$ cat config.mk
export PLATFORM = ihp-sg13g2
export DESIGN_NAME = ebi_write_bridge
export DESIGN_NICKNAME = d
export VERILOG_FILES = /design/src/rtl/madnes_bus_pkg.sv /design/src/rtl/sync_fifo.sv /design/src/rtl/ebi_write_bridge.sv
export SDC_FILE = /design/constraint.sdc
export NUM_CORES = 1
export LEC_CHECK = 0
export BUFFER_PORTS_ARGS = -buffer_cell sg13g2_buf_2
export CORE_ASPECT_RATIO = 0.5
export CORE_MARGIN = 24
export CORE_UTILIZATION = 53
export DETAILED_ROUTE_END_ITERATION = 7
export PLACE_DENSITY = 0.87
export SYNTH_ARGS = -nofsm -noshare
export SYNTH_HDL_FRONTEND = slang
export SYNTH_SLANG_ARGS = --single-unit
$ cat constraint.sdc
create_clock -name clk -period 1.32 [get_ports clk]
set_clock_uncertainty 0.2 [all_clocks]
set_input_delay 0.066 -clock clk [delete_from_list [all_inputs] [get_ports clk]]
set_output_delay 0.066 -clock clk [all_outputs]
set_load 0.01 [all_outputs]
$ cat src/rtl/madnes_bus_pkg.sv
// Shared types and constants for the MCU-to-video register/VRAM write path.
package madnes_bus_pkg;

   // Write-cycle tracker: wait for strobe fall, wait for strobe rise, decode.
   typedef enum logic [1:0] {
      IDLE     = 2'd0,
      ARMED    = 2'd1,
      DISPATCH = 2'd2
   } bridge_state_t;

   // Address bit selecting control space for the default 16-bit EBI address.
   localparam int CTRL_SPACE_BIT = 15;

   // Control register indices.
   localparam logic [2:0] CTRL_PALETTE_SEL = 3'b000;
   localparam logic [2:0] CTRL_STATE       = 3'b001;

   // Values written to CTRL_STATE.
   localparam logic [7:0] STATE_NORMAL    = 8'd0;
   localparam logic [7:0] STATE_LOADING   = 8'd1;
   localparam logic [7:0] STATE_BOOTSTRAP = 8'd2;

endpackage

$ cat src/rtl/sync_fifo.sv
// Single-clock FIFO with flop storage. The head word comes straight from
// storage (no bypass), so a push into an empty FIFO is visible next cycle.
// A pop and a push in the same cycle are both accepted, even when full.
module sync_fifo #(
   parameter int WIDTH = 8,
   parameter int DEPTH = 4
) (
   input  logic             clk,
   input  logic             reset,
   input  logic             push,
   input  logic [WIDTH-1:0] push_data,
   input  logic             pop,
   output logic [WIDTH-1:0] pop_data,
   output logic             full,
   output logic             empty
);

   localparam int PTR_W = $clog2(DEPTH);

   logic [WIDTH-1:0] mem [DEPTH];
   logic [PTR_W:0]   wr_ptr;
   logic [PTR_W:0]   rd_ptr;
   logic             do_push;
   logic             do_pop;

   assign empty    = (wr_ptr == rd_ptr);
   assign full     = (wr_ptr[PTR_W] != rd_ptr[PTR_W]) &&
                     (wr_ptr[PTR_W-1:0] == rd_ptr[PTR_W-1:0]);
   assign do_pop   = pop && !empty;
   assign do_push  = push && (!full || do_pop);
   // Present zero while empty so the head never shows uninitialised storage.
   assign pop_data = empty ? '0 : mem[rd_ptr[PTR_W-1:0]];

   // Pointer update; the extra MSB distinguishes full from empty.
   always_ff @(posedge clk) begin
      if (reset) begin
         wr_ptr <= '0;
         rd_ptr <= '0;
      end else begin
         if (do_push) wr_ptr <= wr_ptr + 1'b1;
         if (do_pop)  rd_ptr <= rd_ptr + 1'b1;
      end
   end

   // Storage write; contents need no reset since empty masks the head.
   always_ff @(posedge clk) begin
      if (do_push) mem[wr_ptr[PTR_W-1:0]] <= push_data;
   end

endmodule

$ cat src/rtl/ebi_write_bridge.sv
// EBI write front end: synchronises the asynchronous strobes, captures each
// write on the strobe's rising edge and routes it either to the control
// register strobe port or into the VRAM write queue.
module ebi_write_bridge
   import madnes_bus_pkg::*;
#(
   parameter int ADDR_W     = 16,
   parameter int DATA_W     = 16,
   parameter int FIFO_DEPTH = 4
) (
   input  logic              clk,
   input  logic              reset,
   input  logic              ebi_cs_n,
   input  logic              ebi_we_n,
   input  logic [ADDR_W-1:0] ebi_addr,
   input  logic [DATA_W-1:0] ebi_data,
   output logic [2:0]        ctrl_write_addr,
   output logic [7:0]        ctrl_write_data,
   output logic              ctrl_write_enable,
   output logic [ADDR_W-2:0] vram_addr,
   output logic [DATA_W-1:0] vram_data,
   output logic              vram_valid,
   input  logic              vram_ready,
   output logic              overflow
);

   localparam int ENTRY_W = ADDR_W - 1 + DATA_W;

   bridge_state_t     state;
   bridge_state_t     state_next;
   logic              cs_meta, cs_sync;
   logic              we_meta, we_sync, we_hist;
   logic              we_fall, we_rise;
   logic              capture, dispatch;
   logic              ctrl_hit, vram_push;
   logic [ADDR_W-1:0] addr_q;
   logic [DATA_W-1:0] data_q;
   logic              fifo_full, fifo_empty;
   logic [ENTRY_W-1:0] fifo_head;

   // Two-flop synchronisers plus a history flop on we_n; reset to inactive
   // so a strobe already low at reset release reads as a fresh fall.
   always_ff @(posedge clk) begin
      if (reset) begin
         cs_meta <= 1'b1;
         cs_sync <= 1'b1;
         we_meta <= 1'b1;
         we_sync <= 1'b1;
         we_hist <= 1'b1;
      end else begin
         cs_meta <= ebi_cs_n;
         cs_sync <= cs_meta;
         we_meta <= ebi_we_n;
         we_sync <= we_meta;
         we_hist <= we_sync;
      end
   end

   assign we_fall = !we_sync && we_hist;
   assign we_rise = we_sync && !we_hist;

   // FSM state register.
   always_ff @(posedge clk) begin
      if (reset) state <= IDLE;
      else       state <= state_next;
   end

   // FSM next-state logic; a rise with chip select dropped discards the write.
   always_comb begin
      state_next = state;
      case (state)
         IDLE:     if (we_fall && !cs_sync) state_next = ARMED;
         ARMED:    if (we_rise)             state_next = cs_sync ? IDLE : DISPATCH;
         DISPATCH: state_next = IDLE;
         default:  state_next = IDLE;
      endcase
   end

   // FSM outputs: capture on the accepted rise, decode during DISPATCH.
   always_comb begin
      capture  = 1'b0;
      dispatch = 1'b0;
      case (state)
         ARMED:    capture  = we_rise && !cs_sync;
         DISPATCH: dispatch = 1'b1;
         default:  ;
      endcase
   end

   assign ctrl_hit  = dispatch && addr_q[ADDR_W-1];
   assign vram_push = dispatch && !addr_q[ADDR_W-1];

   // Pin capture; pins are held stable for several clocks after the rise.
   always_ff @(posedge clk) begin
      if (capture) begin
         addr_q <= ebi_addr;
         data_q <= ebi_data;
      end
   end

   // Control strobe pulses one cycle; address/data hold until the next write.
   always_ff @(posedge clk) begin
      if (reset) begin
         ctrl_write_enable <= 1'b0;
         ctrl_write_addr   <= '0;
         ctrl_write_data   <= '0;
      end else begin
         ctrl_write_enable <= ctrl_hit;
         if (ctrl_hit) begin
            ctrl_write_addr <= addr_q[2:0];
            ctrl_write_data <= data_q[7:0];
         end
      end
   end

   sync_fifo #(
      .WIDTH (ENTRY_W),
      .DEPTH (FIFO_DEPTH)
   ) u_vram_fifo (
      .clk       (clk),
      .reset     (reset),
      .push      (vram_push),
      .push_data ({addr_q[ADDR_W-2:0], data_q}),
      .pop       (vram_ready),
      .pop_data  (fifo_head),
      .full      (fifo_full),
      .empty     (fifo_empty)
   );

   assign vram_valid = !fifo_empty;
   assign vram_addr  = fifo_head[ENTRY_W-1:DATA_W];
   assign vram_data  = fifo_head[DATA_W-1:0];

   // Sticky drop flag; a same-cycle pop makes room so that push is not a drop.
   always_ff @(posedge clk) begin
      if (reset) overflow <= 1'b0;
      else if (vram_push && fifo_full && !(vram_valid && vram_ready)) overflow <= 1'b1;
   end

endmodule

Word level (Yosys, flattened, before mapping):

Memories as Yosys holds them, arrays and structs flattened. A register that Yosys moved wholly into a read port is not among the register bits.
Cells that the tools add are included.

* add/sub/neg operators: 2
* equality and inequality tests: 7
* muxes and demuxes: 11
* reductions and logical operators: 21

Operator list (count)
* $mux W31: 1
* $logic_and A1 B1 Y1: 11
* $mux W2: 5
* $logic_not A1 Y1: 7
* $add A3 B1 Y3 const B: 2
* $mux W1: 4
* $ne A2 B2 Y1 const B: 2
* $pmux W2 S2: 1
* $eq A3 B3 Y1: 1
* $eq A2 B1 Y1 const B: 1
* $eq A2 B2 Y1: 1
* $eq A2 B2 Y1 const B: 1
* $logic_not A2 Y1: 1
* $reduce_and A2 Y1: 1
* $logic_or A1 B1 Y1: 1
* $ne A1 B1 Y1: 1

* bits in registers: 58
* bits in writable memories: 124
* output and inout bits: 45
* word-level logic and storage cells: 56
* memories: 1

Memory list
* u_vram_fifo.mem: depth 4, bits a word 31, rd ports 1, clocked after memory_dff 1, wr ports 1, RTL line sync_fifo.sv:20 `logic [WIDTH-1:0] mem [DEPTH];`

Depth between registers and ports, before layout:

Gate-level depths: netlist (run 1).

* depth in word-level cells: 7
* mapped depth: 7

Cells and area by module:

From an unflattened synthesis (run 1), not the netlist that was laid out.

* cell total of the unflattened synthesis: 520
* area, all modules: 14803.7 um2

Modules (own cells, without submodules)
* sync_fifo: times used 1, cells each 384, area an instance 11057.0 um2, seq. area each 6466.5 um2
* ebi_write_bridge: times used 1, cells each 136, area an instance 3746.7 um2, seq. area each 2547.4 um2

Worst setup path after synthesis (run 1):

No wires, ideal clock.

* path kind: register to register
* from: reg state[1]
* to: mem u_vram_fifo.mem[3][0] (netlist name)
* setup time: 118 ps
* arrival: 970 ps
* slack: 32 ps
* cell stages (with the launch flop): 8
* buffers on the path: 3
* cell sequence: dfrbpq_1 nor2b_2 nor2b_2 buf_8 nand4_1 buf_8 buf_16 mux2_1

* word-level cells in the longest chain between the ends: 6

RTL lines
* start, declared: RTL line ebi_write_bridge.sv:29 `bridge_state_t state;`
* start signal, assigned: RTL line ebi_write_bridge.sv:65 `else state <= state_next;`
* $eq A2 B2 Y1: RTL line ebi_write_bridge.sv:83 `case (state)`
* $mux W1: RTL line ebi_write_bridge.sv:83
* $logic_and A1 B1 Y1: RTL line ebi_write_bridge.sv:91 `assign vram_push = dispatch && !addr_q[ADDR_W-1];`
* $logic_and A1 B1 Y1: RTL line sync_fifo.sv:30 `assign do_push = push && (!full || do_pop);`
* $mux W1: RTL line sync_fifo.sv:47 `if (do_push) mem[wr_ptr[PTR_W-1:0]] <= push_data;`
* $mux W1 (not written as such): RTL line sync_fifo.sv:47
* end, declared: RTL line sync_fifo.sv:20

No other way between the ends.

Final worst setup path (run 1):

* from: reg u_vram_fifo.rd_ptr[2]
* to: out vram_data[11]

* word-level cells in the longest chain between the ends: 2

RTL lines
* start, declared: RTL line sync_fifo.sv:22 `logic [PTR_W:0] rd_ptr;`
* start signal, assigned: RTL line sync_fifo.sv:41 `if (do_pop) rd_ptr <= rd_ptr + 1'b1;`
* $eq A3 B3 Y1: RTL line sync_fifo.sv:26 `assign empty = (wr_ptr == rd_ptr);`
* $mux W31: RTL line sync_fifo.sv:32 `assign pop_data = empty ? '0 : mem[rd_ptr[PTR_W-1:0]];`
* end, declared: RTL line ebi_write_bridge.sv:21 `output logic [DATA_W-1:0] vram_data,`

No other way between the ends.

==> flow_metrics.env, run 1 <==
export IMPL_status="complete, but fails checks"
export IMPL_failed_checks="max-fanout violations, negative setup slack"
export IMPL_cp_data_arrival_time_ns=1.34
export IMPL_syn_instance_count=531
export IMPL_timing_final_crit_share=1.22
export IMPL_core_um2=26700
export IMPL_boundaryPins=82
export IMPL_netlist_top_cells_area="sg13g2_dfrbpq_1 (61%), sg13g2_mux2_1 (20%), sg13g2_mux4_1 (8.0%), sg13g2_and2_1 (2.0%), sg13g2_buf_8 (1.8%)"
export IMPL_timing_final_max_slew_violations=0
export IMPL_worst_slew_pin_transition_ns=0.182
export IMPL_critPathMaxFanout=8
export IMPL_num_nets_final=972
export IMPL_first_global_vias=5924
export IMPL_worstSkewPairLatency_ns=0.37
export IMPL_drive_gt1_frac=0.214
export IMPL_detail_route_first_pass_iterations=5
export IMPL_criticalPathCategory="register to primary output"
export IMPL_first_pass_grt_wire_length_um=47900
export IMPL_initial_antenna_violation_count=0
export IMPL_power_static_leakage_nw=625
export IMPL_synth_sequential_area_ratio=0.611
export IMPL_cts_tree="built"
export IMPL_tap_cells=0
export IMPL_clkTransAtPathRegs_ns=0.03
export IMPL_yosys_cell_count_top_type="sg13g2_dfrbpq_1"
export IMPL_synth_area_leader_cell="sg13g2_dfrbpq_1"
export IMPL_synth_cell_type_count=26
export IMPL_timing_final_ws_setup_ns=-0.290
export IMPL_die_height_um=166
export IMPL_mappedNetlistArea_um2=14800
export IMPL_global_route_congestion_overflow_total=0
export IMPL_critPathCaptureType="primary output"
export IMPL_routedWlPerCell_um=34.1
export IMPL_layout_min_cycle_time_ns=1.61
export IMPL_holdCritPathClass="input port to register"
export IMPL_pin_count_of_the_biggest_net_entering_global_routing=17
export IMPL_power_total_mw=13.4
export IMPL_number_of_cts_inserted_buffers=49
export IMPL_cts_sinks=184
export IMPL_crit_path_start_kind="register"
export IMPL_ys_dominant_reg_cell="sg13g2_dfrbpq_1"
export IMPL_crit_slowest_cell="sg13g2_dfrbpq_1"
export IMPL_detail_route_iter0_violations=505
export IMPL_report_final_setup_viol=164
export IMPL_layout_area_overhead_vs_synth_pct=35.7
export IMPL_cp_required_ns=1.05
export IMPL_groute_usage_overall=0.0883
export IMPL_route_metal3_wl_um=11600
export IMPL_viasPerCell=5.99
export IMPL_yosys_top_cells_count="sg13g2_dfrbpq_1 (184), sg13g2_mux2_1 (160), sg13g2_and2_1 (32), sg13g2_mux4_1 (31), sg13g2_nand2_1 (25)"
export IMPL_timing_critical_path_cells="xor2_1, buf_1, nand3b_1, buf_1, buf_8, buf_16, and2_1, buf_2"
export IMPL_synthDominantCellAreaShare=0.611
export IMPL_timing_setup_tns_ns=-25.89
export IMPL_fmax_mhz=621
export IMPL_antenna_diode_count=0
export IMPL_synth_seq_cells=184
export IMPL_gp_routability_congestion=0.466
export IMPL_postRouteWirelength_um=32100
export IMPL_routedLengthmetal2_um=18900
export IMPL_cts_htree_levels=5
export IMPL_cpLargestDelayFamily="buffers and inverters"
export IMPL_metal4_wirelength_um=1600
export IMPL_yosys_warnings=1
export IMPL_grt_setup_unrepaired="yes"
export IMPL_drv_max_cap_violation_count=0
export IMPL_portBuffers=81
export IMPL_die_x_um=284
export IMPL_floorplan_initialDensity=0.552
export IMPL_critical_path_most_common_cell="sg13g2_buf_1"
export IMPL_hold_viol=0
export IMPL_final_antenna_net_count=0
export IMPL_cpPeakStageDelay_ns=0.19
export IMPL_dpl_worst_slack_ns=-0.0837
export IMPL_cts_path_max_buffers=3
export IMPL_number_of_max_fanout_violations_in_the_final_report=1
export IMPL_p_per_area_nw_per_um2=671
export IMPL_r2r_setup_slack_ns=-0.19
export IMPL_drc_errors=0
export IMPL_vias=5634
export IMPL_cp_num_buf_inv=5
export IMPL_clk_root_buffer_cell="sg13g2_buf_8"
export IMPL_detailed_place_hpwl_um=18300
export IMPL_vdd_ir_drop_worst_mv=8.45
export IMPL_die_ar_um2=47100
export IMPL_relSlewSlack=0.927
export IMPL_post_synth_cell_area_avg_um2=27.8
export IMPL_core_rowCount=30
export IMPL_hold_worst_slack_ns=0.0494
[power by group]
group | switching, mW | internal [mW] | total [mW]
combinational | 0.130 | 0.142 | 0.272
sequential | 0.0767 | 7.62 | 7.70
clock | 1.85 | 3.62 | 5.47
[layout make-up]
| cell class | instances | area, um^2 |
|---|---|---|
| Clock buffer | 49 | 1500 |
| Clock inverter | 8 | 43.5 |
| Fill cell | 886 | 6700 |
| Inverter | 5 | 27.2 |
| Multi-Input combinational cell | 302 | 5120 |
| Sequential cell | 184 | 9020 |
| Tie cell | 184 | 1340 |
| Timing Repair Buffer | 209 | 2970 |
[final timing paths]
check                                              end  cells past startpoint                  start
worst min register to register                 we_sync                      1                we_meta
worst max-delay path                     vram_data[11]                      8  u_vram_fifo.rd_ptr[2]
worst min-delay path                         data_q[3]                      3            ebi_data[3]
worst max register to register  u_vram_fifo.mem[1][27]                     10  u_vram_fifo.rd_ptr[2]
[metrics by stage]
step                      utilization  instance area [um^2]  std cells
after CTS                       0.741                 19800        933
final                           0.749                 20000        941
after global routing            0.749                 20000        941
after floorplan                     -                 16100        714
after global placement          0.636                 17000        823
after detailed placement        0.636                 17000        823
[worst min-delay path: stages]
cell	delay, ns
sg13g2_dlygate4sd3_1	0.34
sg13g2_buf_2	0.07
sg13g2_mux2_1	0.08
[state kept, by name, indices dropped and copies added (netlist names), named ones only]
| signal | flops |
|---|---|
| u_vram_fifo.mem | 124 |
| addr_q | 16 |
| data_q | 16 |
| ctrl_write_data | 8 |
| ctrl_write_addr | 3 |
| u_vram_fifo.rd_ptr | 3 |
| u_vram_fifo.wr_ptr | 3 |
| state | 2 |
| cs_meta | 1 |
| cs_sync | 1 |
| ctrl_write_enable | 1 |
| overflow | 1 |
| we_hist | 1 |
| we_meta | 1 |
| we_sync | 1 |
[per-layer routing]
metal,vias up,GRT usage,part of all wire
Metal5,-,0,0
Metal4,0,0.00198,0.050
Metal3,218,0.117,0.36
Metal2,2706,0.248,0.59
Metal1,2710,-,-
[logic make-up (layout without fill, tap and decap cells)]
logic type                count (synthesis)  in the layout  share of synthesized area
buffers and inverters                    44            271                     0.0436
other                                     1            184                   0.000492
and+or+nand+nor                          91             91                     0.0533
DFF                                     184            184                      0.611
muxes                                   193            193                      0.279
xor gates and xnor gates                  3              3                    0.00295
AOI/OAI and AO/OA                        15             15                    0.00947
[placed cells by master (no fill, tap or decap), types with 3 or more instances in the layout]
cell type and n:
sg13g2_tiehi 184, sg13g2_dfrbpq_1 179, sg13g2_mux2_1 160, sg13g2_buf_2 94, sg13g2_buf_8 54, sg13g2_dlygate4sd3_1 38
sg13g2_buf_1 33, sg13g2_mux4_1 31, sg13g2_and2_1 31, sg13g2_buf_16 30, sg13g2_nand2_1 23, sg13g2_inv_1 13
sg13g2_a21oi_1 13, sg13g2_buf_4 9, sg13g2_nor2_1 8, sg13g2_nand4_1 6, sg13g2_or2_1 5, sg13g2_dfrbpq_2 5
sg13g2_nor2b_1 4, sg13g2_nand3_1 3
[timing repair]
| item | in CTS | in global routing |
|---|---|---|
| hold endpoints to repair | 55 | 0 |
| gates cloned | 0 | 0 |
| setup endpoints to repair | 151 | 199 |
| setup buffers | 15 | 9 |
| hold buffers | 38 | 0 |
| resized for setup | 54 | 21 |
| pin swaps | 8 | 6 |
(Power assumes the default switching activity.)
==> run 2: changes to the inputs <==
--- a/config.mk
+++ b/config.mk
@@ -11,6 +11,7 @@
 export CORE_UTILIZATION = 53
 export DETAILED_ROUTE_END_ITERATION = 7
 export PLACE_DENSITY = 0.87
+export RECOVER_POWER = 25
 export SYNTH_ARGS = -nofsm -noshare
 export SYNTH_HDL_FRONTEND = slang
 export SYNTH_SLANG_ARGS = --single-unit
==> run 2 against run 1 <==
Cell count unchanged. The flow still finishes with violations (max-fanout violations, negative setup slack). Total power about the same. Non-clock buffer count unchanged. Critical path depth unchanged. Via count up 0.80%. Clock-buffer cell count unchanged. Cell area about the same. Die area unchanged.
==> flow_metrics.env, run 2 (same netlist as run 1, synthesis figures left out) <==
export IMPL_status="complete, but fails checks"
export IMPL_failed_checks="max-fanout violations, negative setup slack"
export IMPL_floorplan_initialDensity=0.552
export IMPL_timing_final_max_slew_violations=0
export IMPL_layout_area_overhead_vs_synth_pct=35.5
export IMPL_most_common_layout_cells="sg13g2_tiehi (184), sg13g2_dfrbpq_1 (179), sg13g2_mux2_1 (160)"
export IMPL_vdd_ir_drop_worst_mv=8.45
export IMPL_drv_max_cap_violation_count=0
export IMPL_core_um2=26700
export IMPL_crit_slowest_cell="sg13g2_dfrbpq_1"
export IMPL_boundaryPins=82
export IMPL_worstSkewPairLatency_ns=0.37
export IMPL_crit_path_start_kind="register"
export IMPL_comb_power_share=0.020
export IMPL_gp_routability_congestion=0.466
export IMPL_p_per_area_nw_per_um2=672
export IMPL_die_x_um=284
export IMPL_detail_route_iter0_violations=461
export IMPL_clk_root_buffer_cell="sg13g2_buf_8"
export IMPL_criticalPathCategory="register to primary output"
export IMPL_worst_slew_pin_transition_ns=0.200
export IMPL_timing_critical_path_cells="xor2_1, buf_1, nand3b_1, buf_1, buf_8, buf_16, and2_1, buf_2"
export IMPL_metal4_wirelength_um=1500
export IMPL_portBuffers=81
export IMPL_critPathCaptureType="primary output"
export IMPL_cts_sinks=184
export IMPL_number_of_max_fanout_violations_in_the_final_report=1
export IMPL_report_final_setup_viol=164
export IMPL_routedLengthmetal2_um=18900
export IMPL_viasPerCell=6.04
export IMPL_cp_data_arrival_time_ns=1.34
export IMPL_layout_min_cycle_time_ns=1.61
export IMPL_postRouteWirelength_um=32100
export IMPL_worst_r2r_startpoint="u_vram_fifo.rd_ptr[2]"
export IMPL_critPathMaxFanout=8
export IMPL_global_route_congestion_overflow_total=0
export IMPL_core_rowCount=30
export IMPL_cpPeakStageDelay_ns=0.19
export IMPL_hp_start="ebi_data[3]"
export IMPL_tap_cells=0
export IMPL_routedWlPerCell_um=34.1
export IMPL_hold_viol=0
export IMPL_power_switching_mw=2.07
export IMPL_p_int_mw=11.4
export IMPL_fmax_mhz=622
export IMPL_detail_route_first_pass_iterations=5
export IMPL_power_total_mw=13.4
export IMPL_relSlewSlack=0.920
export IMPL_worstHoldPathCells=3
export IMPL_worstHoldEndpoint="data_q[3]"
export IMPL_drive_gt1_frac=0.203
export IMPL_cts_htree_levels=5
export IMPL_critical_path_cell_count=8
export IMPL_mostFrequentLayoutCell="sg13g2_tiehi"
export IMPL_die_height_um=166
export IMPL_initial_antenna_violation_count=0
export IMPL_cp_num_buf_inv=5
export IMPL_num_nets_final=972
export IMPL_first_pass_grt_wire_length_um=47900
export IMPL_grt_setup_unrepaired="yes"
export IMPL_power_static_leakage_nw=625
export IMPL_largest_register_ffs=124
export IMPL_first_global_vias=5924
export IMPL_drc_errors=0
export IMPL_pin_count_of_the_biggest_net_entering_global_routing=17
export IMPL_p_clk_frac=0.407
export IMPL_cp_required_ns=1.05
export IMPL_placed_cell_area_um2=17000
export IMPL_final_design_area_no_fill_um2=20000
export IMPL_power_share_sequential=0.572
export IMPL_vias=5679
export IMPL_cpLargestDelayFamily="buffers and inverters"
export IMPL_antenna_diode_count=0
export IMPL_critical_path_most_common_cell="sg13g2_buf_1"
export IMPL_route_metal3_wl_um=11700
export IMPL_r2r_end="u_vram_fifo.mem[1][27]"
export IMPL_timing_final_crit_share=1.22
export IMPL_holdCritPathClass="input port to register"
export IMPL_die_ar_um2=47100
export IMPL_rr_worst_depth=10
export IMPL_clkTransAtPathRegs_ns=0.03
export IMPL_cts_tree="built"
export IMPL_detailed_place_hpwl_um=18300
export IMPL_fillerInstances=891
export IMPL_r2r_setup_slack_ns=-0.20
export IMPL_final_antenna_net_count=0
export IMPL_number_of_cts_inserted_buffers=49
export IMPL_power_switching_share=0.154
export IMPL_groute_usage_overall=0.0883
export IMPL_cts_path_max_buffers=3
export IMPL_timing_final_ws_setup_ns=-0.288
==> run 2: changes by cell type in the layout (fill, tap and decap cells not counted) <==
cell,before,now
sg13g2_buf_1,33,43
sg13g2_buf_2,94,84
==> run 2: layer usage <==
metal / GRT usage / up-vias / part of all wire
Metal5: 0 / - / 0.00019
Metal4: 0.00198 / 2 / 0.047
Metal3: 0.117 / 223 / 0.36
Metal2: 0.248 / 2737 / 0.59
Metal1: - / 2717 / -
==> run 2: per-stage QoR <==
step	TNS (ns)	setup slack, ns	std cells	hold slack [ns]	utilization
2_1_floorplan	0	0.0319	714	-0.0288	-
3_3_place_gp	-1.72	-0.0589	823	0.0305	0.636
3_5_place_dp	-5.79	-0.0837	823	0.0340	0.636
4_1_cts	-10.95	-0.242	933	0.0285	0.741
5_1_grt	-39.05	-0.380	941	0.0229	0.749
6_report	-26.60	-0.288	941	0.0493	0.749
==> run 2: repair_timing <==
action	4_1_cts	5_1_grt
hold buffers	38	0
gates resized for setup	54	21
endpoints found under the hold margin	55	0
setup buffers	15	9
pin swaps	8	6
endpoints found under the setup margin	151	199
==> run 2: how the worst max path moves through the flow <==
stage	from	end	slack, ns
final	u_vram_fifo.rd_ptr[2]	vram_data[11]	-0.29
after global routing	u_vram_fifo.rd_ptr[2]	vram_data[2]	-0.38
after CTS	u_vram_fifo.rd_ptr[2]	vram_addr[9]	-0.24
after detailed placement	u_vram_fifo.wr_ptr[1]	u_vram_fifo.mem[3][30]	-0.08
after global placement	state[1]	u_vram_fifo.mem[3][30]	-0.06
after floorplan	state[1]	u_vram_fifo.mem[3][0]	0.03
==> run 2: power by group through the flow <==
stage                     registers, mW  logic [mW]  clock network [mW]
final                              7.70       0.272                5.48
after global routing               7.71       0.297                5.73
after CTS                          7.69       0.240                5.43
after detailed placement           7.76       0.168                   0
after global placement             7.75       0.161                   0
after floorplan                    7.73       0.119                   0
==> run 2: layout make-up <==
| class | count | area (um^2) | share of cell area |
|---|---|---|---|
| clock buffers | 49 | 1500 | 0.0752 |
| clock inverters | 8 | 43.5 | 0.00218 |
| inverters | 5 | 27.2 | 0.00136 |
| multi-input cells | 302 | 5120 | 0.256 |
| flip-flops and latches | 184 | 9020 | 0.451 |
| tie cells | 184 | 1340 | 0.0668 |
| repair buffers | 209 | 2960 | 0.148 |
==> run 2: worst reg2reg max path: stages, from the launching register on <==
cell and delay (ns):
sg13g2_dfrbpq_1 0.19, sg13g2_xor2_1 0.14, sg13g2_buf_1 0.10, sg13g2_nand4_1 0.08, sg13g2_buf_2 0.14, sg13g2_nand4_1 0.07
sg13g2_buf_2 0.09, sg13g2_buf_2 0.08, sg13g2_buf_8 0.08, sg13g2_buf_8 0.07, sg13g2_mux2_1 0.16
==> run 3: changes to the inputs <==
--- a/config.mk
+++ b/config.mk
@@ -5,10 +5,11 @@
 export SDC_FILE = /design/constraint.sdc
 export NUM_CORES = 1
 export LEC_CHECK = 0
+export ABC_AREA = 1
 export BUFFER_PORTS_ARGS = -buffer_cell sg13g2_buf_2
 export CORE_ASPECT_RATIO = 0.5
 export CORE_MARGIN = 24
-export CORE_UTILIZATION = 53
+export CORE_UTILIZATION = 54
 export DETAILED_ROUTE_END_ITERATION = 7
 export PLACE_DENSITY = 0.87
 export RECOVER_POWER = 25
==> run 3 against run 2 <==
The run still ends with max-fanout violations, negative setup slack unresolved. Combinational power grew 23%. Maximum frequency shrank 5.0%. Sequential share of layout area down 7.8 points. Setup slack got worse by 0.084 ns. Via count grew 86%. Total power is 1.6% higher. Cell count increased by 54%. Critical path type is now register to register. Critical endpoint is now u_vram_fifo.mem[0][11].
==> flow_metrics.env, run 3 <==
export IMPL_drive_gt1_frac=0.376
export IMPL_boundaryPins=82
export IMPL_final_design_area_no_fill_um2=24200
export IMPL_cts_tree="built"
export IMPL_fmax_mhz=591
export IMPL_synth_cell_type_count=28
export IMPL_timing_critical_path_cells="xor2_1, nor2_2, buf_1, buf_2, nand2_2, buf_2, nand3_1, buf_8, buf_16, nand2_2, nand2_2"
export IMPL_syn_instance_count=984
export IMPL_die_height_um=173
export IMPL_critPathCaptureType="register"
export IMPL_worstSkewPairLatency_ns=0.39
export IMPL_layout_area_overhead_vs_synth_pct=42.7
export IMPL_clkTransAtPathRegs_ns=0.03
export IMPL_die_x_um=299
export IMPL_gp_routability_congestion=0.474
export IMPL_crit_slowest_cell="sg13g2_dfrbpq_1"
export IMPL_number_of_max_fanout_violations_in_the_final_report=1
export IMPL_relSlewSlack=0.884
export IMPL_status="complete, but fails checks"
export IMPL_power_total_mw=13.7
export IMPL_dpl_worst_slack_ns=-0.113
export IMPL_yosys_cell_count_top_type="sg13g2_dfrbpq_1"
export IMPL_first_global_vias=9634
export IMPL_die_ar_um2=51700
export IMPL_timing_final_max_slew_violations=0
export IMPL_failed_checks="max-fanout violations, negative setup slack"
export IMPL_cpPeakStageDelay_ns=0.21
export IMPL_netlist_top_cells_area="sg13g2_dfrbpq_1 (53%), sg13g2_nand2_2 (7.8%), sg13g2_nand4_1 (6.1%), sg13g2_nand2_1 (4.6%), sg13g2_a21oi_1 (4.2%)"
export IMPL_hold_worst_slack_ns=0.0245
export IMPL_initial_antenna_violation_count=0
export IMPL_worst_slew_pin_transition_ns=0.290
export IMPL_pin_count_of_the_biggest_net_entering_global_routing=17
export IMPL_worst_r2r_startpoint="u_vram_fifo.wr_ptr[1]"
export IMPL_cp_data_arrival_time_ns=1.74
export IMPL_detailed_place_hpwl_um=25500
export IMPL_drv_max_cap_violation_count=0
export IMPL_vias=10600
export IMPL_timing_final_ws_setup_ns=-0.372
export IMPL_mostFrequentLayoutCell="sg13g2_nand2_2"
export IMPL_first_pass_grt_wire_length_um=75700
export IMPL_yosys_warnings=1
export IMPL_tap_cells=0
export IMPL_ys_dominant_reg_cell="sg13g2_dfrbpq_1"
export IMPL_placed_cells=1322
export IMPL_cts_sinks=184
export IMPL_global_route_congestion_overflow_total=0
export IMPL_hp_start="ebi_we_n"
export IMPL_largest_register_ffs=124
export IMPL_yosys_top_cells_count="sg13g2_dfrbpq_1 (184), sg13g2_nand2_2 (122), sg13g2_nand2_1 (108), sg13g2_nand4_1 (95), sg13g2_a21oi_1 (79)"
export IMPL_cp_required_ns=1.37
export IMPL_hold_viol=0
export IMPL_synthDominantCellAreaShare=0.532
export IMPL_floorplan_initialDensity=0.559
export IMPL_criticalPathCategory="register to register"
export IMPL_synth_area_leader_cell="sg13g2_dfrbpq_1"
export IMPL_number_of_cts_inserted_buffers=49
export IMPL_groute_usage_overall=0.126
export IMPL_num_nets_final=1479
export IMPL_stdcell_count=1448
export IMPL_crit_path_start="u_vram_fifo.wr_ptr[1]"
export IMPL_placed_cell_area_um2=19500
export IMPL_portBuffers=81
export IMPL_cp_num_buf_inv=5
export IMPL_vdd_ir_drop_worst_mv=7.76
export IMPL_critical_path_most_common_cell="sg13g2_nand2_2"
export IMPL_power_static_leakage_nw=688
export IMPL_layout_min_cycle_time_ns=1.69
export IMPL_cpLargestDelayFamily="buffers and inverters"
export IMPL_detail_route_iter0_violations=1384
export IMPL_crit_path_start_kind="register"
export IMPL_utilization=0.798
export IMPL_report_final_setup_viol=192
export IMPL_final_antenna_net_count=0
export IMPL_cts_htree_levels=5
export IMPL_viasPerCell=7.29
export IMPL_mappedNetlistArea_um2=17000
export IMPL_antenna_diode_count=0
export IMPL_routedWlPerCell_um=42.1
export IMPL_postRouteWirelength_um=60900
export IMPL_core_um2=30300
export IMPL_timing_setup_tns_ns=-43.24
export IMPL_core_rowCount=32
export IMPL_critPathMaxFanout=8
export IMPL_clk_root_buffer_cell="sg13g2_buf_8"
export IMPL_synth_sequential_area_ratio=0.532
export IMPL_post_synth_cell_area_avg_um2=17.2
export IMPL_grt_setup_unrepaired="yes"
export IMPL_drc_errors=0
export IMPL_timing_final_crit_share=1.28
export IMPL_cts_path_max_buffers=3
export IMPL_most_common_layout_cells="sg13g2_nand2_2 (194), sg13g2_tiehi (184), sg13g2_dfrbpq_1 (180)"
export IMPL_holdCritPathClass="input port to register"
export IMPL_p_per_area_nw_per_um2=564
export IMPL_synth_seq_cells=184
export IMPL_detail_route_first_pass_iterations=5
==> run 3: cell count changes in the layout (fill, tap and decap cells not counted), moves of 24 or more <==
cell / delta
sg13g2_and2_1: -30
sg13g2_mux2_1: -129
sg13g2_o21ai_1: +42
sg13g2_buf_8: +36
sg13g2_nand4_1: +89
sg13g2_a21oi_1: +44
sg13g2_nor2_2: +55
sg13g2_mux4_1: -31
sg13g2_inv_1: +63
sg13g2_nand2b_1: +33
sg13g2_buf_2: +24
sg13g2_a22oi_1: +31
sg13g2_nand2_2: +192
==> run 3: cell families (layout without fill, tap and decap cells) <==
group / after synthesis / in the layout / share of synthesized area
buffers and inverters: 157 / 438 / 0.0983
DFF: 184 / 184 / 0.532
xor gates and xnor gates: 3 / 3 / 0.00257
other: 1 / 184 / 0.000428
muxes: 31 / 31 / 0.0332
AOI/OAI and AO/OA: 152 / 152 / 0.0846
and+or+nand+nor: 456 / 456 / 0.249
==> run 3: timing repair <==
item                       CTS  global route
setup buffers               21            17
hold endpoints to repair    60             0
resized for setup          191           149
hold buffers                37             0
setup endpoints to repair  145           202
pin swaps                   29            33
==> run 3: worst register-to-register path, stage by stage (launching register included) <==
cell	delay [ns]
sg13g2_dfrbpq_1	0.21
sg13g2_xor2_1	0.15
sg13g2_nor2_2	0.07
sg13g2_buf_1	0.08
sg13g2_buf_2	0.08
sg13g2_nand2_2	0.09
sg13g2_buf_2	0.12
sg13g2_nand3_1	0.19
sg13g2_buf_8	0.18
sg13g2_buf_16	0.10
sg13g2_nand2_2	0.04
sg13g2_nand2_2	0.08
==> run 3: layer usage <==
metal | global-route usage | wire length, um | vias to the layer above
Metal1 | - | - | 4170
Metal2 | 0.326 | 25900 | 5027
Metal3 | 0.172 | 23400 | 1320
Metal4 | 0.0255 | 11400 | 41
Metal5 | 0.0000660 | 205 | -
==> run 3: final cells by class <==
cell class	count	area [um^2]
clock buffer	49	1500
clock inverter	8	43.5
fill	775	6110
inverter	72	417
multi-input combinational	642	6840
sequential	184	9020
tie	184	1340
timing repair buffer	309	5030
==> run 3: power breakdown <==
part	internal, mW	switching, mW	total [mW]
combinational	0.135	0.198	0.334
sequential	7.49	0.0794	7.57
clock	3.62	2.13	5.75
==> run 3: final timing paths <==
kind	endpoint	slack, ns	depth (start not counted)
worst min register to register	u_vram_fifo.mem[0][20]	0.09	2
worst min-delay path	we_meta	0.02	3
worst max register to register	u_vram_fifo.mem[0][11]	-0.37	11
worst max-delay path	u_vram_fifo.mem[0][11]	-0.37	11
